$ cat src/rtl/multi_agent_move_detector_if.sv
// Map memory read port shared by all agent evaluations.
// Timing: a request is the cycle mem_en=1 with mem_addr; the row comes back on
// mem_rdata exactly MEM_LATENCY cycles later, with no backpressure either way.
interface multi_agent_move_detector_if #(
  parameter int ROW_W    = 6,
  parameter int MAP_COLS = 80
);
  logic                mem_en;
  logic [ROW_W-1:0]    mem_addr;
  logic [MAP_COLS-1:0] mem_rdata;

  modport master (output mem_en, output mem_addr, input mem_rdata);
  modport slave  (input mem_en, input mem_addr, output mem_rdata);
endinterface

$ cat src/rtl/multi_agent_move_detector.sv
// Time-multiplexed legal-move evaluator: per agent, reads the rows above/at/below
// through one memory port and commits all agents' move masks atomically.
module multi_agent_move_detector #(
  parameter int NUM_AGENTS  = 4,
  parameter int MAP_COLS    = 80,
  parameter int MAP_ROWS    = 60,
  parameter int COL_W       = 7,
  parameter int ROW_W       = 6,
  parameter int MEM_LATENCY = 1,
  parameter int WRAP_X      = 1,
  parameter int WRAP_Y      = 0
) (
  input  logic                          clk,
  input  logic                          rst,
  input  logic                          start,
  input  logic [NUM_AGENTS*COL_W-1:0]   pos_x,
  input  logic [NUM_AGENTS*ROW_W-1:0]   pos_y,
  multi_agent_move_detector_if.master   mem,
  output logic                          busy,
  output logic                          done,
  output logic [NUM_AGENTS*4-1:0]       valid_moves,
  output logic [NUM_AGENTS-1:0]         pos_err,
  output logic [1:0]                    dbg_state
);

  localparam int AGT_W = (NUM_AGENTS > 1) ? $clog2(NUM_AGENTS) : 1;
  localparam int WC_W  = (MEM_LATENCY > 1) ? $clog2(MEM_LATENCY) : 1;

  localparam logic [COL_W:0] X_LIMIT = (COL_W+1)'(MAP_COLS);
  localparam logic [COL_W:0] X_LAST  = (COL_W+1)'(MAP_COLS - 1);
  localparam logic [ROW_W:0] Y_LIMIT = (ROW_W+1)'(MAP_ROWS);
  localparam logic [ROW_W:0] Y_LAST  = (ROW_W+1)'(MAP_ROWS - 1);

  typedef enum logic [1:0] {
    S_IDLE = 2'd0,
    S_READ = 2'd1,
    S_WAIT = 2'd2,
    S_EVAL = 2'd3
  } state_t;

  state_t                  state_q, state_d;
  logic [AGT_W-1:0]        agent_q, agent_d;
  logic [1:0]              phase_q, phase_d;
  logic [WC_W-1:0]         wait_q, wait_d;
  logic [COL_W-1:0]        px_q [NUM_AGENTS];
  logic [COL_W-1:0]        px_d [NUM_AGENTS];
  logic [ROW_W-1:0]        py_q [NUM_AGENTS];
  logic [ROW_W-1:0]        py_d [NUM_AGENTS];
  logic [3:0]              sh_moves_q [NUM_AGENTS];
  logic [3:0]              sh_moves_d [NUM_AGENTS];
  logic [NUM_AGENTS-1:0]   sh_err_q, sh_err_d;
  logic [NUM_AGENTS*4-1:0] valid_moves_q, valid_moves_d;
  logic [NUM_AGENTS-1:0]   pos_err_q, pos_err_d;
  logic                    done_q, done_d;

  // Read tags travel alongside the memory latency so each returning word lands
  // in the right row buffer regardless of what the address is doing now.
  logic [MEM_LATENCY-1:0]  tag_v_q;
  logic [1:0]              tag_slot_q [MEM_LATENCY];
  logic [MAP_COLS-1:0]     above_q, same_q, below_q;

  logic [COL_W:0]          cur_x;
  logic [ROW_W:0]          cur_y;
  logic                    cur_err;
  logic [ROW_W:0]          row_above, row_below, rd_row;
  logic                    mv_r, mv_l, mv_u, mv_d;
  logic [3:0]              moves_now;

  function automatic logic pick(input logic [MAP_COLS-1:0] w, input logic [COL_W:0] idx);
    pick = 1'b0;
    for (int i = 0; i < MAP_COLS; i++) begin
      if (idx == (COL_W+1)'(i)) pick = w[i];
    end
  endfunction

  always_comb begin
    cur_x   = {1'b0, px_q[agent_q]};
    cur_y   = {1'b0, py_q[agent_q]};
    cur_err = (cur_x >= X_LIMIT) || (cur_y >= Y_LIMIT);
  end

  // Without vertical wrap an edge row re-reads itself; Up/Down are masked at eval.
  always_comb begin
    if (cur_y == '0) row_above = (WRAP_Y != 0) ? Y_LAST : cur_y;
    else             row_above = cur_y - 1'b1;
    if (cur_y == Y_LAST) row_below = (WRAP_Y != 0) ? '0 : cur_y;
    else                 row_below = cur_y + 1'b1;
    rd_row = '0;
    if (!cur_err) begin
      case (phase_q)
        2'd0:    rd_row = row_above;
        2'd1:    rd_row = cur_y;
        default: rd_row = row_below;
      endcase
    end
  end

  always_comb begin
    if (cur_x == X_LAST) mv_r = (WRAP_X != 0) ? same_q[0] : 1'b0;
    else                 mv_r = pick(same_q, cur_x + 1'b1);
    if (cur_x == '0)     mv_l = (WRAP_X != 0) ? same_q[MAP_COLS-1] : 1'b0;
    else                 mv_l = pick(same_q, cur_x - 1'b1);
    if ((cur_y == '0) && (WRAP_Y == 0))     mv_u = 1'b0;
    else                                    mv_u = pick(above_q, cur_x);
    if ((cur_y == Y_LAST) && (WRAP_Y == 0)) mv_d = 1'b0;
    else                                    mv_d = pick(below_q, cur_x);
    moves_now = cur_err ? 4'b0000 : {mv_l, mv_d, mv_u, mv_r};
  end

  always_comb begin
    state_d       = state_q;
    agent_d       = agent_q;
    phase_d       = phase_q;
    wait_d        = wait_q;
    px_d          = px_q;
    py_d          = py_q;
    sh_moves_d    = sh_moves_q;
    sh_err_d      = sh_err_q;
    valid_moves_d = valid_moves_q;
    pos_err_d     = pos_err_q;
    done_d        = 1'b0;
    case (state_q)
      S_IDLE: begin
        if (start) begin
          for (int k = 0; k < NUM_AGENTS; k++) begin
            px_d[k] = pos_x[k*COL_W +: COL_W];
            py_d[k] = pos_y[k*ROW_W +: ROW_W];
          end
          agent_d = '0;
          phase_d = '0;
          state_d = S_READ;
        end
      end
      S_READ: begin
        if (phase_q == 2'd2) begin
          phase_d = '0;
          wait_d  = '0;
          state_d = S_WAIT;
        end else begin
          phase_d = phase_q + 1'b1;
        end
      end
      S_WAIT: begin
        if (wait_q == WC_W'(MEM_LATENCY - 1)) state_d = S_EVAL;
        else                                  wait_d  = wait_q + 1'b1;
      end
      S_EVAL: begin
        sh_moves_d[agent_q] = moves_now;
        sh_err_d[agent_q]   = cur_err;
        if (agent_q == AGT_W'(NUM_AGENTS - 1)) begin
          for (int k = 0; k < NUM_AGENTS; k++) begin
            valid_moves_d[k*4 +: 4] = sh_moves_d[k];
          end
          pos_err_d = sh_err_d;
          done_d    = 1'b1;
          state_d   = S_IDLE;
        end else begin
          agent_d = agent_q + 1'b1;
          state_d = S_READ;
        end
      end
      default: state_d = S_IDLE;
    endcase
  end

  always_ff @(posedge clk or posedge rst) begin
    if (rst) begin
      state_q       <= S_IDLE;
      agent_q       <= '0;
      phase_q       <= '0;
      wait_q        <= '0;
      for (int k = 0; k < NUM_AGENTS; k++) begin
        px_q[k]       <= '0;
        py_q[k]       <= '0;
        sh_moves_q[k] <= '0;
      end
      sh_err_q      <= '0;
      valid_moves_q <= '0;
      pos_err_q     <= '0;
      done_q        <= 1'b0;
    end else begin
      state_q       <= state_d;
      agent_q       <= agent_d;
      phase_q       <= phase_d;
      wait_q        <= wait_d;
      px_q          <= px_d;
      py_q          <= py_d;
      sh_moves_q    <= sh_moves_d;
      sh_err_q      <= sh_err_d;
      valid_moves_q <= valid_moves_d;
      pos_err_q     <= pos_err_d;
      done_q        <= done_d;
    end
  end

  always_ff @(posedge clk or posedge rst) begin
    if (rst) begin
      tag_v_q <= '0;
      for (int i = 0; i < MEM_LATENCY; i++) tag_slot_q[i] <= '0;
      above_q <= '0;
      same_q  <= '0;
      below_q <= '0;
    end else begin
      tag_v_q[0]    <= mem.mem_en;
      tag_slot_q[0] <= phase_q;
      for (int i = 1; i < MEM_LATENCY; i++) begin
        tag_v_q[i]    <= tag_v_q[i-1];
        tag_slot_q[i] <= tag_slot_q[i-1];
      end
      if (tag_v_q[MEM_LATENCY-1]) begin
        case (tag_slot_q[MEM_LATENCY-1])
          2'd0:    above_q <= mem.mem_rdata;
          2'd1:    same_q  <= mem.mem_rdata;
          default: below_q <= mem.mem_rdata;
        endcase
      end
    end
  end

  // The row MSB is never set for in-range rows; masking keeps a bad row off the bus.
  assign mem.mem_en   = (state_q == S_READ);
  assign mem.mem_addr = (state_q == S_READ) ? (rd_row[ROW_W-1:0] & {ROW_W{~rd_row[ROW_W]}}) : '0;
  assign busy         = (state_q != S_IDLE);
  assign done         = done_q;
  assign valid_moves  = valid_moves_q;
  assign pos_err      = pos_err_q;
  assign dbg_state    = state_q;

endmodule

$ cat src/flat_wrapper.sv
// flat-port wrapper written by rule: the top's interface ports become plain ports
module multi_agent_move_detector_flat 
#(
  parameter int NUM_AGENTS  = 4,
  parameter int MAP_COLS    = 80,
  parameter int MAP_ROWS    = 60,
  parameter int COL_W       = 7,
  parameter int ROW_W       = 6,
  parameter int MEM_LATENCY = 1,
  parameter int WRAP_X      = 1,
  parameter int WRAP_Y      = 0
)
  (clk, rst, start, pos_x, pos_y, busy, done, valid_moves, pos_err, dbg_state, mem_mem_en, mem_mem_addr, mem_mem_rdata);
  multi_agent_move_detector_if #(.ROW_W(ROW_W), .MAP_COLS(MAP_COLS)) mem_i ();
  input  logic clk;
  input  logic rst;
  input  logic start;
  input  logic [NUM_AGENTS*COL_W-1:0] pos_x;
  input  logic [NUM_AGENTS*ROW_W-1:0] pos_y;
  output logic busy;
  output logic done;
  output logic [NUM_AGENTS*4-1:0] valid_moves;
  output logic [NUM_AGENTS-1:0] pos_err;
  output logic [1:0] dbg_state;
  output wire logic [$bits(mem_i.mem_en)-1:0] mem_mem_en;
  output wire logic [$bits(mem_i.mem_addr)-1:0] mem_mem_addr;
  input wire logic [$bits(mem_i.mem_rdata)-1:0] mem_mem_rdata;
  assign mem_mem_en = mem_i.mem_en;
  assign mem_mem_addr = mem_i.mem_addr;
  assign mem_i.mem_rdata = mem_mem_rdata;
  multi_agent_move_detector #(.NUM_AGENTS(NUM_AGENTS), .MAP_COLS(MAP_COLS), .MAP_ROWS(MAP_ROWS), .COL_W(COL_W), .ROW_W(ROW_W), .MEM_LATENCY(MEM_LATENCY), .WRAP_X(WRAP_X), .WRAP_Y(WRAP_Y)) u_core (.clk(clk), .rst(rst), .start(start), .pos_x(pos_x), .pos_y(pos_y), .mem(mem_i), .busy(busy), .done(done), .valid_moves(valid_moves), .pos_err(pos_err), .dbg_state(dbg_state));
endmodule
$ cat config.mk
export PLATFORM = asap7
export DESIGN_NAME = multi_agent_move_detector_flat
export DESIGN_NICKNAME = d
export VERILOG_FILES = /design/src/rtl/multi_agent_move_detector_if.sv /design/src/rtl/multi_agent_move_detector.sv /design/src/flat_wrapper.sv
export SDC_FILE = /design/constraint.sdc
export NUM_CORES = 1
export LEC_CHECK = 0
export BUFFER_PORTS_ARGS = -buffer_cell BUFx2_ASAP7_75t_R
export CORE_MARGIN = 1.2
export CORE_UTILIZATION = 35
export CORNER = TC
export DETAILED_ROUTE_END_ITERATION = 12
export SYNTH_ARGS = -nofsm -noshare
export SYNTH_HDL_FRONTEND = slang
export SYNTH_SLANG_ARGS = --single-unit
$ cat constraint.sdc
# times in ps, capacitances in fF
create_clock -name clk -period 2860 [get_ports clk]
set_clock_uncertainty 5 [all_clocks]
set_input_delay 0 -clock clk [delete_from_list [all_inputs] [get_ports clk]]
set_output_delay 0 -clock clk [all_outputs]
set_load 10 [all_outputs]
==> reports/summary.txt, run 1 <==
==============================================================================
Initial Util                                                            35.55%
Final Wtd Congestion                                                    0.5937
Post-Syn Area per Cell                                              0.1485 um2
Worst slew margin                                                       4.659%
Crit end category                                                         flop
WL final                                                               7901 um
Vias after detailed routing                                              23572
Post-layout instance count excluding filler cells                         3303
Share of synthesized area occupied by flip-flops and latches            46.01%
Proportion of layout cells with a drive suffix above 1                  51.30%
Power density cells                                                2622 nW/um2
Number of unique standard cell types used by synthesis                      44
Sum of net half-perimeters after detailed placement                    5319 um
Fraction of registers with async set or reset after synthesis           100.0%
Post-route setup TNS                                                      0 ps
Transition time at the pin with the least slew margin                 305.1 ps
Data arrival at the endpoint of the critical path                       983 ps
Sinks on Clock Net                                                         337
Routed wirelength normalized by instance count                        2.392 um
Cell area after synthesis                                            277.6 um2
Slack of the worst reg-to-reg path                                     1944 ps
Data required time at the worst endpoint                               2928 ps
Cell Rows                                                                  103
Most common cell after layout, fill and taps aside                       BUFx2
TritonCTS Buffers                                                           21
Setup repair after global routing missed its margin                         no
Minimum period implied by the final worst setup slack                 915.6 ps
Count of boundary I/O pins                                                 166
Max-cap violations                                                           0
Count of state elements after synthesis                                    337
First-pass GRT wire length                                            11480 um
Number of H-tree branching levels                                            1
Via count of the first global-routing pass                               20322
Setup Slack @ Placement                                                1961 ps
Final hold vios                                                              0
Y dimension of the die                                                30.57 um
Violation count after the first detailed-route iteration                   644
Remaining design rule violation count                                        0
CTS root buffer                                                          BUFx8
Post-CTS setup buffer count                                                  0
Final period util                                                       32.02%
Buffer depth of the longest clock path                                       3
Final setup violating endpoints                                              0
Area of the core                                                     780.9 um2
Setup CP Type                                                       reg -> reg
Nets@finish                                                               3165
Total routing resource utilization after global routing                 9.553%
Clock Pin Slew Worst Setup and Hold Paths                                16 ps
Detailed Routing Iterations Pass 1                                           5
Number of cells in the design after placement                             2513
CTS tree                                                                 built
Die Span X                                                            30.57 um
Max Fclk                                                              1092 MHz
Pins over their slew limit                                                   0
Commonest non-fill, non-tap cells in the layout                   BUFx2 (915), NAND2x1 (384), OA21x2 (374)
P&R area growth vs syn                                                  32.44%
Worst-Skew Late Latency                                                  98 ps
Via density per instance                                                 7.137
Highest net fanout along the worst path                                     28
Count of nets left with antenna violations after detail routing              0
Pin count of the biggest net entering global routing                       161
Prevailing post-synth register cell                                DFFASRHQNx1
Count of port buffers added during placement                               165
Grt total ovfl                                                               0
Cell leakage power                                                    276.5 nW
Startpoint kind of the worst setup timing path                            flop
Area of the die                                                      934.2 um2
Max VDD drop                                                           1112 uV
Run status                                                        complete, no violations
Total of warnings raised by yosys                                            1
Minimum setup slack in the final design                                1944 ps
Class of the worst hold path                                       in -> async
N_diodes                                                                     0
Number of standard cells after synthesis                                  1870
==============================================================================
[timing repair]
item / in CTS / in global routing
gates resized for setup: 0 / 0
hold buffers: 513 / 235
hold endpoints to repair: 370 / 193
[final cells by class]
cell class                      count  area, um2
Fill cell                        4039      413.2
Multi-Input combinational cell   1324      136.0
Sequential cell                   337      127.8
Timing Repair Buffer              926      69.66
Tie cell                          337      14.74
Tap cell                          258      7.523
Clock buffer                       28      7.246
Inverter                           83      3.805
Clock inverter                     10      1.035
[worst paths after layout]
kind | start | end | cells past startpoint
setup / recovery | u_core.agent_q[0] | u_core.sh_moves_q[14] | 19
hold / removal | rst | u_core.below_q[78] | 7
setup reg to reg | u_core.agent_q[0] | u_core.sh_moves_q[14] | 19
hold reg to reg | u_core.valid_moves[12] | u_core.valid_moves[12] | 1
max in group asynchronous | rst | u_core.below_q[30] | 7
min in group clk | mem_mem_rdata[78] | u_core.below_q[78] | 6
[routing by layer]
layer | global-route usage [%] | routed length, um | up-vias
M7 | 0 | 0 | -
M2 | 23.19 | 3019 | 13377
M5 | 1.759 | 242 | 0
M1 | - | - | 8562
M6 | 0 | 0 | 0
M3 | 19.89 | 3961 | 1444
M4 | 1.679 | 678 | 189
[stage by stage]
stage	instance area [um2]	hold slack (ps)	utilization, %	power [W]
final	367.7	3.163	47.09	0.0009643
after global routing	367.7	0.7556	47.09	0.0009933
after CTS	348.7	-75.56	44.66	0.0009419
after detailed placement	303.1	22.45	38.81	0.0007949
after global placement	303.1	22.37	38.81	0.0007904
after floorplan	292.3	5.673	-	0.0007419
[cell usage after synthesis (5+ instances only)]
cell type / count / area share (%)
OA222x2: 15 / 0.95
OA21x2: 374 / 14
OA22x2: 17 / 0.89
NAND2x1: 384 / 12
OR3x1: 54 / 1.7
AO32x1: 20 / 0.84
BUFx2: 111 / 2.9
AND4x1: 13 / 0.48
AO221x1: 29 / 1.5
AOI211x1: 14 / 0.88
AO222x2: 5 / 0.32
OAI21x1: 18 / 0.76
AND2x2: 60 / 1.9
OR4x1: 23 / 0.85
OA211x2: 51 / 2.1
AO21x1: 60 / 1.9
AO211x2: 15 / 1.3
OR2x2: 30 / 0.95
OAI22x1: 11 / 0.58
INVx1: 81 / 1.3
DFFASRHQNx1: 337 / 46
BUFx6f: 5 / 0.26
BUFx3: 6 / 0.19
AND3x1: 37 / 1.2
NOR2x1: 40 / 1.3
OA33x2: 10 / 0.53
AOI21x1: 9 / 0.38
[cell families (layout without fill, tap and decap cells)]
kind of cell	Yosys count	count (layout)	synth area share [%]
flip-flops	337	337	46.01
XOR/XNOR	4	4	0.2311
AO/OA/AOI/OAI	665	665	27.66
AND/OR/NAND/NOR	655	655	21.08
buffers and inverters	208	1047	5.004
other	1	337	0.01575
[where the power goes]
part	switching (W)	leakage, nW	internal [W]
Clock	0.0000530	12.5	0.0000548
Combinational	0.000275	202	0.000269
Sequential	0.0000686	62.2	0.000244
Total	0.000396	276	0.000568
[sequential cells by signal (all words and copies together), names as in the netlist, 4 cells and up]
name                count
u_core.valid_moves     16
u_core.py_q            24
u_core.below_q         80
u_core.pos_err          4
u_core.same_q          80
u_core.px_q            28
u_core.above_q         80
u_core.sh_moves_q      12
[worst max-delay path, stage by stage, from the launching register on]
cell and delay (ps):
DFFASRHQNx1 146, INVx3 69, OA211x2 74, OR4x1 46, NOR2x1 99, NAND2x1 22
OA211x2 47, AO222x2 42, AO21x1 22, OA211x2 31, AO221x1 31, AO21x1 24
AO21x1 24, AND3x1 19, OA211x2 32, OR5x1 45, AOI21x1 17, OA31x2 29
OA211x2 30, AO21x2 23
Note: power is estimated with default switching activity, not from simulation.
==> run 2: changes to the inputs <==
Clock period 2860 ps to 820 ps, I/O delays scaled along.
==> reports/summary.txt, run 2 (synthesis gave the netlist of run 1 again) <==
==============================================================================
Run status                                                        complete, but fails checks   was complete, no violations
Failing checks                                                     hold timing
Final hold vios                                                              3   was 0
N_diodes                                                                     0   unchanged
Count of nets left with antenna violations after detail routing              0   unchanged
Worst-Skew Late Latency                                                  96 ps   was 98 ps
Initial Util                                                            35.55%   unchanged
Setup CP Type                                                       reg -> reg   unchanged
Layout fillers                                                            3924   was 4039
CTS root buffer                                                          BUFx8   unchanged
Grt total ovfl                                                               0   unchanged
Worst slew margin                                                       6.614%   was 4.659%
P&R area growth vs syn                                                  33.14%   was 32.44%
Max Fclk                                                              1286 MHz   was 1092 MHz
Data required time at the worst endpoint                                889 ps   was 2928 ps
Area of the die                                                      934.2 um2   unchanged
Via count of the first global-routing pass                               20347   was 20322
Gr busiest metal                                                            M2   unchanged
Highest net fanout along the worst path                                     44   was 28
Count of port buffers added during placement                               165   unchanged
First-pass GRT wire length                                            11590 um   was 11480 um
Detailed Routing Iterations Pass 1                                           6   was 5
WL final                                                               7995 um   was 7901 um
Violation count after the first detailed-route iteration                   736   was 644
Routed wirelength normalized by instance count                        2.405 um   was 2.392 um
Buffer depth of the longest clock path                                       3   unchanged
Number of H-tree branching levels                                            1   unchanged
Critical Path Start                                               u_core.agent_q[1]   was u_core.agent_q[0]
M2 track demand over resource                                           23.65%   was 23.19%
Startpoint kind of the worst setup timing path                            flop   unchanged
Biggest registers after layout                                    u_core.above_q x80, u_core.below_q x80, u_core.same_q x80   unchanged
Most common cell after layout, fill and taps aside                       BUFx2   unchanged
Pin count of the biggest net entering global routing                       161   unchanged
Minimum period implied by the final worst setup slack                 777.5 ps   was 915.6 ps
Sum of net half-perimeters after detailed placement                    5450 um   was 5319 um
Nets@finish                                                               3188   was 3165
Post-route setup TNS                                                      0 ps   unchanged
Data arrival at the endpoint of the critical path                       846 ps   was 983 ps
Proportion of layout cells with a drive suffix above 1                  51.65%   was 51.30%
Pins over their slew limit                                                   0   unchanged
Cell Rows                                                                  103   unchanged
Total routing resource utilization after global routing                 9.671%   was 9.553%
Vias after detailed routing                                              23741   was 23572
Y dimension of the die                                                30.57 um   unchanged
Clock Pin Slew Worst Setup and Hold Paths                                20 ps   was 16 ps
Remaining design rule violation count                                        0   unchanged
Sinks on Clock Net                                                         337   unchanged
Crit end category                                                         flop   unchanged
Commonest non-fill, non-tap cells in the layout                   BUFx2 (917), NAND2x1 (384), OA21x2 (374)   was BUFx2 (915), NAND2x1 (384), OA21x2 (374)
Number of cells in the design after placement                             2536   was 2513
Max VDD drop                                                           3660 uV   was 1112 uV
Via density per instance                                                 7.140   was 7.137
Hold bufs inserted after CTS                                               515   was 513
Post-layout instance count excluding filler cells                         3325   was 3303
Class of the worst hold path                                       in -> async   unchanged
Worst reg2reg startpoint                                          u_core.agent_q[1]   was u_core.agent_q[0]
Final period util                                                       94.81%   was 32.02%
Cell leakage power                                                    279.2 nW   was 276.5 nW
M4 Use GR                                                               1.950%   was 1.679%
Worst hold margin                                                    -1.722 ps   was 3.163 ps
Max-cap violations                                                           0   unchanged
Count of boundary I/O pins                                                 166   unchanged
Final setup violating endpoints                                              0   unchanged
Area of the core                                                     780.9 um2   unchanged
Post-CTS setup buffer count                                                  0   unchanged
Setup repair after global routing missed its margin                         no   unchanged
Power density cells                                                9168 nW/um2   was 2622 nW/um2
TritonCTS Buffers                                                           21   unchanged
M3 Track Usage GR                                                       19.69%   was 19.89%
CTS tree                                                                 built   unchanged
Die Span X                                                            30.57 um   unchanged
Transition time at the pin with the least slew margin                 298.8 ps   was 305.1 ps
Final Wtd Congestion                                                    0.6052   was 0.5937
==============================================================================
-- run 2: cell types whose count changed in the layout (fill, tap and decap cells not counted), moves of 2 or more --
cell,change
BUFx8,+2
INVx4,-2
INVx3,-3
BUFx3,+19
BUFx2,+2
BUFx24,-2
BUFx6f,+6
-- run 2: per-layer routing --
layer | share of wire [%] | routed length (um) | vias to the layer above
M4 | 10 | 802 | 206
M6 | 0 | 0 | 0
M3 | 50 | 4018 | 1638
M1 | - | - | 8607
M7 | 0 | 0 | -
M5 | 2.8 | 221 | 2
M2 | 37 | 2953 | 13288
-- run 2: worst max-delay path: stages (launching register included) --
cell and delay (ps):
DFFASRHQNx1 61, BUFx6f 40, INVx8 35, AOI211x1 34, OR4x1 57, OR2x2 51, OA33x2 48, OA211x2 38
AO222x2 42, AO21x1 23, OA211x2 31, AO221x1 31, AO21x1 24, AO21x1 23, AND3x1 18, OA211x2 32
OR5x1 45, AOI21x1 17, OA31x2 29, OA211x2 31, AO21x2 23
-- run 2: area by class of cell --
cell class	instances	area, um2	share of cell area [%]
clock buffers	31	7.800	2.110
inverters	83	3.864	1.045
tie cells	337	14.74	3.988
clock inverters	6	0.9477	0.2564
well taps	258	7.523	2.035
flip-flops and latches	337	127.8	34.56
multi-input cells	1324	136.0	36.78
repair buffers	949	71.06	19.22
-- run 2: stage by stage --
stage / total power [W] / hold slack [ps] / setup slack [ps] / cell area, um2 / utilization (%)
after floorplan: 0.002581 / 5.673 / 126.8 / 292.4 / -
after global placement: 0.002784 / 22.33 / 67.16 / 305.2 / 39.09
after detailed placement: 0.002795 / 22.50 / 58.20 / 305.2 / 39.09
after CTS: 0.003319 / -75.77 / 54.75 / 351.6 / 45.03
after global routing: 0.003493 / 0.8498 / 29.48 / 369.6 / 47.34
final: 0.003389 / -1.722 / 42.52 / 369.6 / 47.34
-- run 2: final timing paths --
kind	end	slack (ps)	cells after the start
worst max-delay path	u_core.sh_moves_q[14]	43	20
min in group clk	u_core.below_q[70]	2	6
worst max register to register	u_core.sh_moves_q[14]	43	20
worst min-delay path	u_core.same_q[79]	-2	7
max in group asynchronous	u_core.below_q[25]	694	7
worst min register to register	u_core.valid_moves[12]	52	1
-- run 2: report_power, final --
group          switching (W)  internal [W]
combinational       0.000968      0.000947
clock               0.000184      0.000203
sequential          0.000236      0.000851
